**src/rtl/uart_rx_byte.sv**
```systemverilog
// uart_rx_byte: 8N1 UART receiver, LSB first, mid-bit sampling off a synchronised line; holds last good byte.
// Latency: SYNC_STAGES + CLKS_PER_BIT/2 + 9*CLKS_PER_BIT + 1 cycles from start-bit pin edge to o_RX_DV.
// Backpressure: none; the line cannot be stalled, so o_RX_DV / o_Frame_Err are one-cycle strobes.
// Optional: define UART_RX_PARITY_EN to add an even-parity bit between the data bits and the stop bit.
module uart_rx_byte #(
    parameter int CLKS_PER_BIT = 217,
    parameter int SYNC_STAGES  = 2
) (
    input  logic       i_Clk,
    input  logic       i_Rst_L,
    input  logic       i_RX_Serial,
    output logic       o_RX_DV,
    output logic [7:0] o_RX_Byte,
    output logic       o_Frame_Err,
    output logic       o_Busy
);
    localparam int CW = $clog2(CLKS_PER_BIT);
    localparam logic [CW-1:0] HALF_LAST = CW'(CLKS_PER_BIT / 2 - 1);
    localparam logic [CW-1:0] BIT_LAST  = CW'(CLKS_PER_BIT - 1);

    typedef enum logic [2:0] {
        S_IDLE   = 3'd0,
        S_START  = 3'd1,
        S_DATA   = 3'd2,
        S_STOP   = 3'd3,
        S_BREAK  = 3'd4
`ifdef UART_RX_PARITY_EN
        , S_PARITY = 3'd5
`endif
    } state_t;

    state_t                 state_q, state_d;
    logic [SYNC_STAGES-1:0] sync_q, sync_d;
    logic [CW-1:0]          cnt_q, cnt_d;
    logic [2:0]             idx_q, idx_d;
    logic [7:0]             shift_q, shift_d;
    logic [7:0]             byte_q, byte_d;
    logic                   dv_q, dv_d;
    logic                   err_q, err_d;
    logic                   rx_s;
    logic                   half_hit;
    logic                   bit_hit;
    logic                   frame_ok;

    assign sync_d   = {sync_q[SYNC_STAGES-2:0], i_RX_Serial};
    assign rx_s     = sync_q[SYNC_STAGES-1];
    assign half_hit = (cnt_q == HALF_LAST);
    assign bit_hit  = (cnt_q == BIT_LAST);

`ifdef UART_RX_PARITY_EN
    logic par_ok_q, par_ok_d;
    assign frame_ok = par_ok_q;
`else
    assign frame_ok = 1'b1;
`endif

    always_ff @(posedge i_Clk or negedge i_Rst_L) begin
        if (!i_Rst_L) begin
            state_q  <= S_IDLE;
            sync_q   <= '1;
            cnt_q    <= '0;
            idx_q    <= '0;
            shift_q  <= '0;
            byte_q   <= '0;
            dv_q     <= 1'b0;
            err_q    <= 1'b0;
`ifdef UART_RX_PARITY_EN
            par_ok_q <= 1'b0;
`endif
        end else begin
            state_q  <= state_d;
            sync_q   <= sync_d;
            cnt_q    <= cnt_d;
            idx_q    <= idx_d;
            shift_q  <= shift_d;
            byte_q   <= byte_d;
            dv_q     <= dv_d;
            err_q    <= err_d;
`ifdef UART_RX_PARITY_EN
            par_ok_q <= par_ok_d;
`endif
        end
    end

    always_comb begin
        state_d = state_q;
        case (state_q)
            S_IDLE:  if (!rx_s) state_d = S_START;
            // A line that is high again at mid start bit was a glitch.
            S_START: if (half_hit) state_d = rx_s ? S_IDLE : S_DATA;
`ifdef UART_RX_PARITY_EN
            S_DATA:   if (bit_hit && idx_q == 3'd7) state_d = S_PARITY;
            S_PARITY: if (bit_hit) state_d = S_STOP;
`else
            S_DATA:  if (bit_hit && idx_q == 3'd7) state_d = S_STOP;
`endif
            S_STOP:  if (bit_hit) state_d = rx_s ? S_IDLE : S_BREAK;
            S_BREAK: if (rx_s) state_d = S_IDLE;
            default: state_d = S_IDLE;
        endcase
    end

    always_comb begin
        cnt_d   = cnt_q;
        idx_d   = idx_q;
        shift_d = shift_q;
        byte_d  = byte_q;
        dv_d    = 1'b0;
        err_d   = 1'b0;
`ifdef UART_RX_PARITY_EN
        par_ok_d = par_ok_q;
`endif
        case (state_q)
            S_START: begin
                cnt_d = half_hit ? '0 : cnt_q + CW'(1);
                idx_d = '0;
            end
            S_DATA: begin
                cnt_d = bit_hit ? '0 : cnt_q + CW'(1);
                if (bit_hit) begin
                    shift_d[idx_q] = rx_s;
                    idx_d          = idx_q + 3'd1;
                end
            end
`ifdef UART_RX_PARITY_EN
            S_PARITY: begin
                cnt_d = bit_hit ? '0 : cnt_q + CW'(1);
                if (bit_hit) par_ok_d = (rx_s == ^shift_q);
            end
`endif
            S_STOP: begin
                cnt_d = bit_hit ? '0 : cnt_q + CW'(1);
                if (bit_hit) begin
                    if (rx_s && frame_ok) begin
                        byte_d = shift_q;
                        dv_d   = 1'b1;
                    end else begin
                        err_d  = 1'b1;
                    end
                end
            end
            default: cnt_d = '0;
        endcase
    end

    always_comb begin
        o_Busy = (state_q != S_IDLE);
    end

    assign o_RX_DV     = dv_q;
    assign o_RX_Byte   = byte_q;
    assign o_Frame_Err = err_q;
endmodule

```
**config.mk**
```make
export PLATFORM = ihp-sg13g2
export DESIGN_NAME = uart_rx_byte
export DESIGN_NICKNAME = d
export VERILOG_FILES = /design/src/rtl/uart_rx_byte.sv
export SDC_FILE = /design/constraint.sdc
export NUM_CORES = 1
export LEC_CHECK = 0
export BUFFER_PORTS_ARGS = -buffer_cell sg13g2_buf_2
export CORE_ASPECT_RATIO = 0.9
export CORE_UTILIZATION = 30
export CTS_CLUSTER_SIZE = 4
export DETAILED_ROUTE_END_ITERATION = 10
export PLACE_DENSITY_LB_ADDON = 0.15
export SLEW_MARGIN = 40
export SYNTH_ARGS = -nofsm -noshare
export SYNTH_HDL_FRONTEND = slang
export SYNTH_SLANG_ARGS = --single-unit
```
**constraint.sdc**
```tcl
create_clock -name i_Clk -period 2.2 [get_ports i_Clk]
set_clock_uncertainty 0.15 [all_clocks]
set_input_delay 0.11 -clock i_Clk [delete_from_list [all_inputs] [get_ports i_Clk]]
set_output_delay 0.11 -clock i_Clk [all_outputs]
set_load 0.02 [all_outputs]
```
## Yosys cells after proc, flatten, opt, wreduce, memory -nomap -nowiden

Index checks and enable logic that the tools add are counted.

- Add/sub/neg operators: 2
- Multiplexer cells: 22
- Magnitude comparators: 2
- Eq/ne operators: 13
- Reductions and logical operators: 10

Operator list:

| cell | count |
|---|---|
| $mux W3 | 7 |
| $mux W8 | 2 |
| $pmux W8 S2 | 1 |
| $pmux W3 S5 | 1 |
| $ne A2 B2 Y1 const B | 6 |
| $add A8 B1 Y8 const B | 1 |
| $bwmux W8 | 1 |
| $eq A8 B7 Y1 const B | 1 |
| $eq A8 B8 Y1 const B | 1 |
| $mux W1 | 7 |
| $eq A3 B2 Y1 const B | 2 |
| $eq A3 B3 Y1 const B | 2 |
| $pmux W3 S2 | 1 |
| $reduce_and A5 Y1 | 1 |
| $lt A3 B4 Y1 const B | 1 |
| $reduce_and A2 Y1 | 2 |
| $add A3 B1 Y3 const B | 1 |
| $demux W1 S3 | 1 |
| $eq A3 B1 Y1 const B | 1 |
| $ge A3 B1 Y1 const B | 1 |
| $logic_not A3 Y1 | 1 |
| $reduce_and A3 Y1 | 1 |
| $reduce_bool A3 Y1 | 1 |
| $logic_and A1 B1 Y1 | 2 |
| 3 further kinds | 3 |

- Logic and storage cells: 57
- Input port bits: 3
- Output and inout bits: 11
- Register bits after elaboration: 34

## Longest topological paths before layout

Gate-level depths: netlist of the first run.

- Word-level depth: 5
- Depth in mapped cells: 6
- Mapped depth without buffers: 4

## Worst setup path before layout of the first run

No wires, ideal clock.

- Path type: reg2reg
- From: register cnt_q[4]
- To: register byte_q[0] (netlist: o_RX_Byte[0])
- Path slack: 0.991 ns
- Setup time: 0.119 ns
- Data arrival time: 0.940 ns
- Required time: 1.931 ns
- Clock period less this slack: 1.209 ns
- Buffers on the path: 2
- Cell stages (with the launch flop): 7
- Path through: dfrbpq_1 nor2b_2 and4_1 buf_8 nand4_1 buf_4 mux2_1

- Cells in the longest elaborated chain, start to end: 2

Ends and longest elaborated chain:

| item | RTL line | text |
|---|---|---|
| start, declared | 34 | `logic [CW-1:0] cnt_q, cnt_d;` |
| start signal, assigned | 73 | `cnt_q <= cnt_d;` |
| $eq A8 B8 Y1 | 48 | `assign bit_hit = (cnt_q == BIT_LAST);` |
| $reduce_and A3 Y1 (no line) | - |  |
| end signal, assigned | 76 | `byte_q <= byte_d;` |
| end, declared | 37 | `logic [7:0] byte_q, byte_d;` |

No other way between the ends.
A chain may end at the register's enable or synchronous reset.

## Final worst setup path of the first run

- From: register cnt_q[4]
- To: register byte_q[7] (netlist: o_RX_Byte[7])

Same word-level chain as after synthesis.

==> results of run 1 <==
[logic make-up (layout without fill, tap and decap cells)]
family | count (synthesis) | after routing | share of synthesized area
XOR/XNOR | 7 | 7 | 0.0344
multiplexers | 16 | 16 | 0.0984
flip-flops | 34 | 34 | 0.565
buffers and inverters | 13 | 49 | 0.0443
AND/OR/NAND/NOR | 66 | 66 | 0.213
AO/OA/AOI/OAI | 14 | 14 | 0.0455
[sequential cells by signal, summed over array words and instances (netlist names)]
name         count
shift_q          8
state_q          3
sync_q           2
o_RX_Byte        8
idx_q            3
o_RX_DV          1
cnt_q            8
o_Frame_Err      1
[layout make-up]
class | count | share of cell area
flip-flops and latches | 34 | 0.510
multi-input cells | 103 | 0.354
repair buffers | 29 | 0.0773
inverters | 5 | 0.00889
clock buffers | 9 | 0.0400
clock inverters | 6 | 0.0100
[power by group]
group	internal [mW]	switching, mW
sequential	0.890	0.0370
clock	0.158	0.155
combinational	0.0417	0.0435
total	1.09	0.235
[layout by cell type (no fill, tap or decap), types with 3 or more instances in the layout]
cell,instances
dfrbpq_1,34
nand3_1,11
mux2_1,16
xor2_1,5
nand2b_1,3
or2_1,3
o21ai_1,5
or4_1,3
a21oi_1,7
nor2b_1,5
nand4_1,13
nor2_1,11
buf_4,9
inv_1,10
buf_1,14
nand2_1,7
buf_2,13
[metal layers]
layer,global-route usage,part of all wire,vias up
Metal3,0.0706,0.48,16
Metal4,0,0.010,0
Metal1,-,-,630
Metal5,0,0,-
Metal2,0.0969,0.51,569
[worst min path at each step]
stage	start	endpoint	slack [ps]	cells after the start
6_report	sync_q[0]$_DFF_PN1_	sync_q[1]$_DFF_PN1_	50	0
5_1_grt	sync_q[0]$_DFF_PN1_	sync_q[1]$_DFF_PN1_	50	0
4_1_cts	sync_q[0]$_DFF_PN1_	sync_q[1]$_DFF_PN1_	50	0
3_5_place_dp	sync_q[0]$_DFF_PN1_	sync_q[1]$_DFF_PN1_	40	0
3_3_place_gp	sync_q[0]$_DFF_PN1_	sync_q[1]$_DFF_PN1_	40	0
2_1_floorplan	i_RX_Serial	sync_q[0]$_DFF_PN1_	10	1
[worst register-to-register path, stage delays in order (launching register included)]
cell      delay [ps]
dfrbpq_1         240
nor2b_2          140
and4_1           190
nand4_1          330
buf_1            220
mux2_1           160
[through the flow]
stage / power (mW) / setup WS [ps] / cells / area, µm² / util
after floorplan: 0.985 / 991 / 150 / 2950 / -
after global placement: 1.02 / 746 / 169 / 3070 / 0.325
after detailed placement: 1.02 / 677 / 169 / 3070 / 0.325
after CTS: 1.34 / 662 / 186 / 3260 / 0.345
after global routing: 1.38 / 562 / 186 / 3260 / 0.345
final: 1.32 / 658 / 186 / 3260 / 0.345
[repair_timing]
item / in CTS / in global routing
hold buffers: 2 / 0
hold endpoints to repair: 4 / 0
gates resized for setup: 0 / 0
==> impl_metrics.env, run 1 <==
export IMPL_synth_common_cells="dfrbpq_1, mux2_1, nand4_1"
export IMPL_timing_critical_path_max_delay_family="simple AND/OR/NAND/NOR gates"
export IMPL_hold_slack_ps=46.0
export IMPL_cts_made_buffers=9
export IMPL_synth_yosys_seq_area_share=0.565
export IMPL_synth_area_leaders="dfrbpq_1, mux2_1, nand4_1, nand3_1, nor2_1"
export IMPL_setup_total_negative_slack_ps=0
export IMPL_detailroute_wirelength_metal3_um=2350
export IMPL_hp_class="flip-flop to flip-flop"
export IMPL_clock_sinks=34
export IMPL_regToRegSetupSlack_ps=660
export IMPL_avgViaCountPerCell=6.53
export IMPL_unrepaired_setup_endpoints_after_global_routing="false"
export IMPL_synth_flop_cell="dfrbpq_1"
export IMPL_detailedRoute_firstIterationViolations=91
export IMPL_layout_net_count=185
export IMPL_ios=14
export IMPL_register_area_um2=1670
export IMPL_grt_pass1_wl_um=7930
export IMPL_cp_depth=5
export IMPL_cp_required_ps=2150
export IMPL_routed_wl_metal4_um=51
export IMPL_yosys_area_top_type_share=0.565
export IMPL_maxCapViolCount=0
export IMPL_floorplan_core_area_um2=9450
export IMPL_sequence_of_cells_on_the_critical_path="nor2b_2 -> and4_1 -> nand4_1 -> buf_1 -> mux2_1"
export IMPL_num_rows=24
export IMPL_critical_path_slowest_cell="nand4_1"
export IMPL_ys_types=27
export IMPL_p_leak_nw=398
export IMPL_num_vias=1215
export IMPL_globalRouteOverflowTotal=0
export IMPL_result_of_the_run="complete, no violations"
export IMPL_grt_antenna_before_repair=0
export IMPL_syn_nets=153
export IMPL_finalWeightedCongestion=0.460
export IMPL_design_die_area_um2=18000
export IMPL_drt_pre_antenna_iters=4
export IMPL_chipWidth_um=140
export IMPL_max_vdd_ir_drop_mv=1.72
export IMPL_critical_path_max_stage_delay_ps=330
export IMPL_clock_tree_buffer_depth=2
export IMPL_headroom_to_the_max_slew_limit=0.860
export IMPL_nWellTaps=0
export IMPL_timing_final_setup_violations=0
export IMPL_r2r_start="cnt_q[4]$_DFF_PN0_"
export IMPL_ys_seq_elements=34
export IMPL_final_period_minus_worst_setup_slack_ps=1540
export IMPL_timing_worst_setup_path_type="flip-flop to flip-flop"
export IMPL_clock_insertion_delay_at_the_later_pin_of_the_skew_report_ps=220
export IMPL_drv_slew=0
export IMPL_yosys_warnings=1
export IMPL_critPathCaptureType="flip-flop"
export IMPL_most_instantiated_library_cell_after_synthesis="dfrbpq_1"
export IMPL_htree_num_levels=3
export IMPL_highest_attainable_clock_frequency_mhz=649
export IMPL_capture_point_of_the_worst_reg_to_reg_path="o_RX_Byte[7]$_DFFE_PN0P_"
export IMPL_routed_wirelength_um=4900
export IMPL_chipHeight_um=129
export IMPL_finalHoldViolations=0
export IMPL_syn_area_per_cell_um2=19.7
export IMPL_cts_root_buffer="buf_4"
export IMPL_place_detailed_hpwl_um=3550
export IMPL_pins_over_their_fanout_limit=0
export IMPL_grt_pass1_vias=1258
export IMPL_worst_setup_path_start_kind="flip-flop"
export IMPL_powerDensity_nw_per_um2=406
export IMPL_timing_critical_path_from="cnt_q[4]$_DFF_PN0_"
export IMPL_synthesis_area_um2=2950
export IMPL_drcViolationCount=0
export IMPL_path_max_fanout=6
export IMPL_syn2layout_area_growth_pct=10.6
export IMPL_multiInputGateArea_um2=1150
export IMPL_post_cts_setup_buffers=0
export IMPL_critPathBufInv=1
export IMPL_critPathArrivalTime_ps=1500
export IMPL_tightestPinTransition_ps=350
export IMPL_worstSetupEndpoint="o_RX_Byte[7]$_DFFE_PN0P_"
export IMPL_cts_tree="done"
export IMPL_drtAntennaViolNets=0
export IMPL_initial_utilization=0.312
export IMPL_antenna_diode_count=0
export IMPL_post_synth_inst_count=150
export IMPL_quantity_of_i_o_buffers_inserted_on_ports=13
export IMPL_timing_reg2reg_worst_path_depth=5
export IMPL_fraction_of_final_layout_cells_with_drive_strength_greater_than_1=0.129
export IMPL_metal2Wirelength_um=2500
export IMPL_period_share=0.701
export IMPL_grt_total_usage=0.0410
export IMPL_grt_start_max_net_pins=9
export IMPL_wl_per_cell_um=26.3
export IMPL_path_clk_slew_ps=50
export IMPL_fill_cells=617
export IMPL_post_synth_top_area_cell="dfrbpq_1"
(Power assumes the default switching activity.)
==> run 2, diff against run 1 <==
- clock period: 2.2 -> 1.61 ns (I/O delays scaled with it)
==> impl_metrics.env, run 2 (same netlist as run 1, synthesis figures left out) <==
export IMPL_pins_over_their_fanout_limit=0
export IMPL_result_of_the_run="complete, no violations"
export IMPL_max_vdd_ir_drop_mv=2.93
export IMPL_drt_pre_antenna_iters=4
export IMPL_critPathBufInv=1
export IMPL_cts_tree="done"
export IMPL_floorplan_core_area_um2=9450
export IMPL_routed_wirelength_um=4630
export IMPL_detailedRoute_firstIterationViolations=54
export IMPL_place_detailed_hpwl_um=3500
export IMPL_highest_attainable_clock_frequency_mhz=703
export IMPL_post_cts_setup_buffers=0
export IMPL_finish_instance_area_um2=3270
export IMPL_power_mw=1.80
export IMPL_grt_total_usage=0.0389
export IMPL_mostFrequentLayoutCell="dfrbpq_1"
export IMPL_worst_setup_path_start_kind="flip-flop"
export IMPL_fill_cells=621
export IMPL_fraction_of_final_layout_cells_with_drive_strength_greater_than_1=0.128
export IMPL_syn2layout_area_growth_pct=10.9
export IMPL_register_area_um2=1670
export IMPL_drtAntennaViolNets=0
export IMPL_cts_made_buffers=9
export IMPL_num_vias=1158
export IMPL_htree_num_levels=3
export IMPL_post_dp_cell_area_um2=3080
export IMPL_grt_pass1_wl_um=7560
export IMPL_most_common_layout_cells="dfrbpq_1, mux2_1, buf_1, nand4_1, buf_2"
export IMPL_headroom_to_the_max_slew_limit=0.882
export IMPL_layout_net_count=186
export IMPL_timing_final_setup_violations=0
export IMPL_design_die_area_um2=18000
export IMPL_ios=14
export IMPL_path_clk_slew_ps=40
export IMPL_wl_per_cell_um=24.7
export IMPL_nWellTaps=0
export IMPL_cts_resized=0
export IMPL_multiInputGateArea_um2=1150
export IMPL_timing_worst_setup_path_type="flip-flop to flip-flop"
export IMPL_critPathCaptureType="flip-flop"
export IMPL_cp_required_ps=1570
export IMPL_antenna_diode_count=0
export IMPL_final_critical_path_setup_slack_ps=187
export IMPL_powerDensity_nw_per_um2=551
export IMPL_globalRouteOverflowTotal=0
export IMPL_grt_start_max_net_pins=9
export IMPL_p_leak_nw=396
export IMPL_drv_slew=0
export IMPL_drcViolationCount=0
export IMPL_hp_class="flip-flop to flip-flop"
export IMPL_grt_antenna_before_repair=0
export IMPL_period_share=0.884
export IMPL_grt_pass1_vias=1232
export IMPL_clock_sinks=34
export IMPL_critPathArrivalTime_ps=1380
export IMPL_quantity_of_i_o_buffers_inserted_on_ports=13
export IMPL_sequence_of_cells_on_the_critical_path="nor2b_2 -> and4_1 -> nand4_1 -> buf_1 -> mux2_1"
export IMPL_chipWidth_um=140
export IMPL_critical_path_slowest_cell="dfrbpq_1"
export IMPL_maxCapViolCount=0
export IMPL_cts_hold_repair_buffers=2
export IMPL_chipHeight_um=129
export IMPL_final_period_minus_worst_setup_slack_ps=1420
export IMPL_tightestPinTransition_ps=297
export IMPL_unrepaired_setup_endpoints_after_global_routing="false"
export IMPL_cts_root_buffer="buf_4"
export IMPL_setup_total_negative_slack_ps=0
export IMPL_avgViaCountPerCell=6.19
export IMPL_finalHoldViolations=0
export IMPL_initial_utilization=0.312
export IMPL_path_max_fanout=8
export IMPL_finalWeightedCongestion=0.456
export IMPL_timing_critical_path_max_delay_family="simple AND/OR/NAND/NOR gates"
export IMPL_critical_path_max_stage_delay_ps=240
export IMPL_post_place_ws_ps=193
export IMPL_clock_tree_buffer_depth=2
export IMPL_num_rows=24
export IMPL_clock_insertion_delay_at_the_later_pin_of_the_skew_report_ps=230
run 2: layout make-up:
class | count | share of cell area
sequential | 34 | 0.509
multi-input combinational | 103 | 0.353
timing repair buffer | 30 | 0.0793
clock buffer | 9 | 0.0399
clock inverter | 6 | 0.00998
inverter | 5 | 0.00887
run 2: layer usage:
layer	part of all wire	wire, µm	GRT usage
Metal5	0	0	0
Metal4	0.0071	33	0
Metal3	0.48	2200	0.0644
Metal2	0.52	2390	0.0955
run 2: where the power goes:
| part | switching [mW] | total (mW) | internal (mW) |
|---|---|---|---|
| Clock | 0.206 | 0.422 | 0.216 |
| Combinational | 0.0573 | 0.114 | 0.0570 |
| Sequential | 0.0491 | 1.26 | 1.22 |
run 2: worst paths after layout:
check	startpoint	endpoint	slack, ps	cells after the start
max	cnt_q[4]$_DFF_PN0_	o_RX_Byte[6]$_DFFE_PN0P_	190	5
max reg2reg	cnt_q[4]$_DFF_PN0_	o_RX_Byte[6]$_DFFE_PN0P_	190	5
min	sync_q[0]$_DFF_PN1_	sync_q[1]$_DFF_PN1_	50	0
max in group asynchronous	i_Rst_L	cnt_q[5]$_DFF_PN0_	570	4
min in group asynchronous	i_Rst_L	shift_q[5]$_DFFE_PN0P_	300	2
min reg2reg	sync_q[0]$_DFF_PN1_	sync_q[1]$_DFF_PN1_	50	0
run 2: per-stage QoR:
step	hold slack, ps	utilization	std cells
floorplan	-18.7	-	150
global placement	34.4	0.325	170
CTS	53.4	0.346	187
detailed placement	36.1	0.325	170
finish	49.1	0.346	187
global route	55.2	0.346	187
==> run 3, diff against run 2 <==
- PLACE_DENSITY: default -> 0.46
- PLACE_DENSITY_LB_ADDON: 0.15 -> default
==> impl_metrics.env, run 3 (same netlist as run 1, synthesis figures left out) <==
export IMPL_result_of_the_run="complete, no violations"
export IMPL_layout_net_count=186
export IMPL_headroom_to_the_max_slew_limit=0.875
export IMPL_timing_reg2reg_worst_path_depth=5
export IMPL_detailroute_wirelength_metal3_um=1960
export IMPL_powerDensity_nw_per_um2=546
export IMPL_power_mw=1.79
export IMPL_fraction_of_final_layout_cells_with_drive_strength_greater_than_1=0.139
export IMPL_cts_root_buffer="buf_4"
export IMPL_max_vdd_ir_drop_mv=3.62
export IMPL_hp_class="flip-flop to flip-flop"
export IMPL_grt_pass1_vias=1181
export IMPL_drv_slew=0
export IMPL_metal2Wirelength_um=2410
export IMPL_cts_tree="done"
export IMPL_nWellTaps=0
export IMPL_routed_wl_metal4_um=14
export IMPL_detailedRoute_firstIterationViolations=78
export IMPL_setup_total_negative_slack_ps=0
export IMPL_quantity_of_i_o_buffers_inserted_on_ports=13
export IMPL_clock_sinks=34
export IMPL_globalRouteOverflowTotal=0
export IMPL_num_vias=1139
export IMPL_cp_required_ps=1570
export IMPL_wl_per_cell_um=23.5
export IMPL_cts_made_buffers=9
export IMPL_chipWidth_um=140
export IMPL_htree_num_levels=3
export IMPL_critPathBufInv=1
export IMPL_drt_pre_antenna_iters=3
export IMPL_highest_attainable_clock_frequency_mhz=733
export IMPL_grt_total_usage=0.0381
export IMPL_post_dp_cell_area_um2=3080
export IMPL_antenna_diode_count=0
export IMPL_post_place_ws_ps=258
export IMPL_initial_utilization=0.312
export IMPL_hold_start="sync_q[0]$_DFF_PN1_"
export IMPL_critical_path_max_stage_delay_ps=240
export IMPL_cts_resized=0
export IMPL_period_share=0.847
export IMPL_routed_wirelength_um=4390
export IMPL_pins_over_their_fanout_limit=0
export IMPL_finalHoldViolations=0
export IMPL_critPathArrivalTime_ps=1320
export IMPL_grt_antenna_before_repair=0
export IMPL_most_common_layout_cells="dfrbpq_1, mux2_1, buf_2, nand4_1, buf_1"
export IMPL_avgViaCountPerCell=6.09
export IMPL_capture_point_of_the_worst_reg_to_reg_path="o_RX_Byte[4]$_DFFE_PN0P_"
export IMPL_grt_start_max_net_pins=9
export IMPL_final_period_minus_worst_setup_slack_ps=1360
export IMPL_path_clk_slew_ps=40
export IMPL_syn2layout_area_growth_pct=11.2
export IMPL_place_detailed_hpwl_um=3370
export IMPL_cp_depth=5
export IMPL_drcViolationCount=0
export IMPL_grt_pass1_wl_um=7250
export IMPL_timing_critical_path_from="cnt_q[4]$_DFF_PN0_"
export IMPL_final_critical_path_setup_slack_ps=246
export IMPL_timing_worst_setup_path_type="flip-flop to flip-flop"
export IMPL_p_leak_nw=398
export IMPL_post_cts_setup_buffers=0
export IMPL_drtAntennaViolNets=0
export IMPL_num_rows=24
export IMPL_critical_path_slowest_cell="dfrbpq_1"
export IMPL_dr_max_layer_used="Metal4"
export IMPL_clock_tree_buffer_depth=2
export IMPL_regToRegSetupSlack_ps=250
export IMPL_timing_critical_path_max_delay_family="simple AND/OR/NAND/NOR gates"
export IMPL_clock_insertion_delay_at_the_later_pin_of_the_skew_report_ps=230
export IMPL_ios=14
export IMPL_chipHeight_um=129
export IMPL_mostFrequentLayoutCell="dfrbpq_1"
export IMPL_design_die_area_um2=18000
export IMPL_maxCapViolCount=0
export IMPL_sequence_of_cells_on_the_critical_path="nor2b_2 -> and4_1 -> nand4_1 -> buf_4 -> mux2_1"
export IMPL_finish_instance_area_um2=3280
export IMPL_critPathCaptureType="flip-flop"
export IMPL_floorplan_core_area_um2=9450
export IMPL_path_max_fanout=7
export IMPL_worst_setup_path_start_kind="flip-flop"
export IMPL_tightestPinTransition_ps=312
export IMPL_finalWeightedCongestion=0.466
export IMPL_worstSetupEndpoint="o_RX_Byte[4]$_DFFE_PN0P_"
export IMPL_cts_hold_repair_buffers=2
export IMPL_timing_final_setup_violations=0
export IMPL_unrepaired_setup_endpoints_after_global_routing="false"
export IMPL_r2r_start="cnt_q[4]$_DFF_PN0_"
## run 3: area by class of cell
cell class / instances / area (µm²)
clock buffers: 9 / 131
clock inverters: 6 / 32.7
fillers: 611 / 6170
inverters: 5 / 29.0
multi-input cells: 103 / 1150
flip-flops and latches: 34 / 1670
repair buffers: 30 / 269
## run 3: metal layers
| metal | vias to the layer above | GRT usage |
|---|---|---|
| Metal5 | - | 0 |
| Metal4 | 0 | 0 |
| Metal3 | 4 | 0.0574 |
| Metal2 | 504 | 0.101 |
| Metal1 | 631 | - |
## run 3: worst min path at each step
stage,depth (start not counted),to,slack (ps)
2_1_floorplan,1,sync_q[0]$_DFF_PN1_,-20
3_3_place_gp,0,sync_q[1]$_DFF_PN1_,40
3_5_place_dp,0,sync_q[1]$_DFF_PN1_,40
4_1_cts,0,sync_q[1]$_DFF_PN1_,50
5_1_grt,0,sync_q[1]$_DFF_PN1_,50
6_report,0,sync_q[1]$_DFF_PN1_,50
## run 3: worst register-to-register path, delay by kind of cell, from the launching register on
family | cells | stage delay [ps]
and+or+nand+nor | 3 | 550
DFF | 1 | 240
buffers and inverters | 1 | 170
muxes | 1 | 140
## run 3: stage by stage
stage / hold WS, ps / util / std cells
global placement: 35.6 / 0.326 / 170
CTS: 48.5 / 0.347 / 187
floorplan: -18.7 / - / 150
detailed placement: 38.0 / 0.326 / 170
global route: 54.2 / 0.347 / 187
finish: 46.3 / 0.347 / 187
## run 3: report_power, final
group / total (mW) / internal (mW) / switching, mW
combinational: 0.114 / 0.0573 / 0.0569
clock: 0.413 / 0.215 / 0.197
sequential: 1.26 / 1.22 / 0.0473
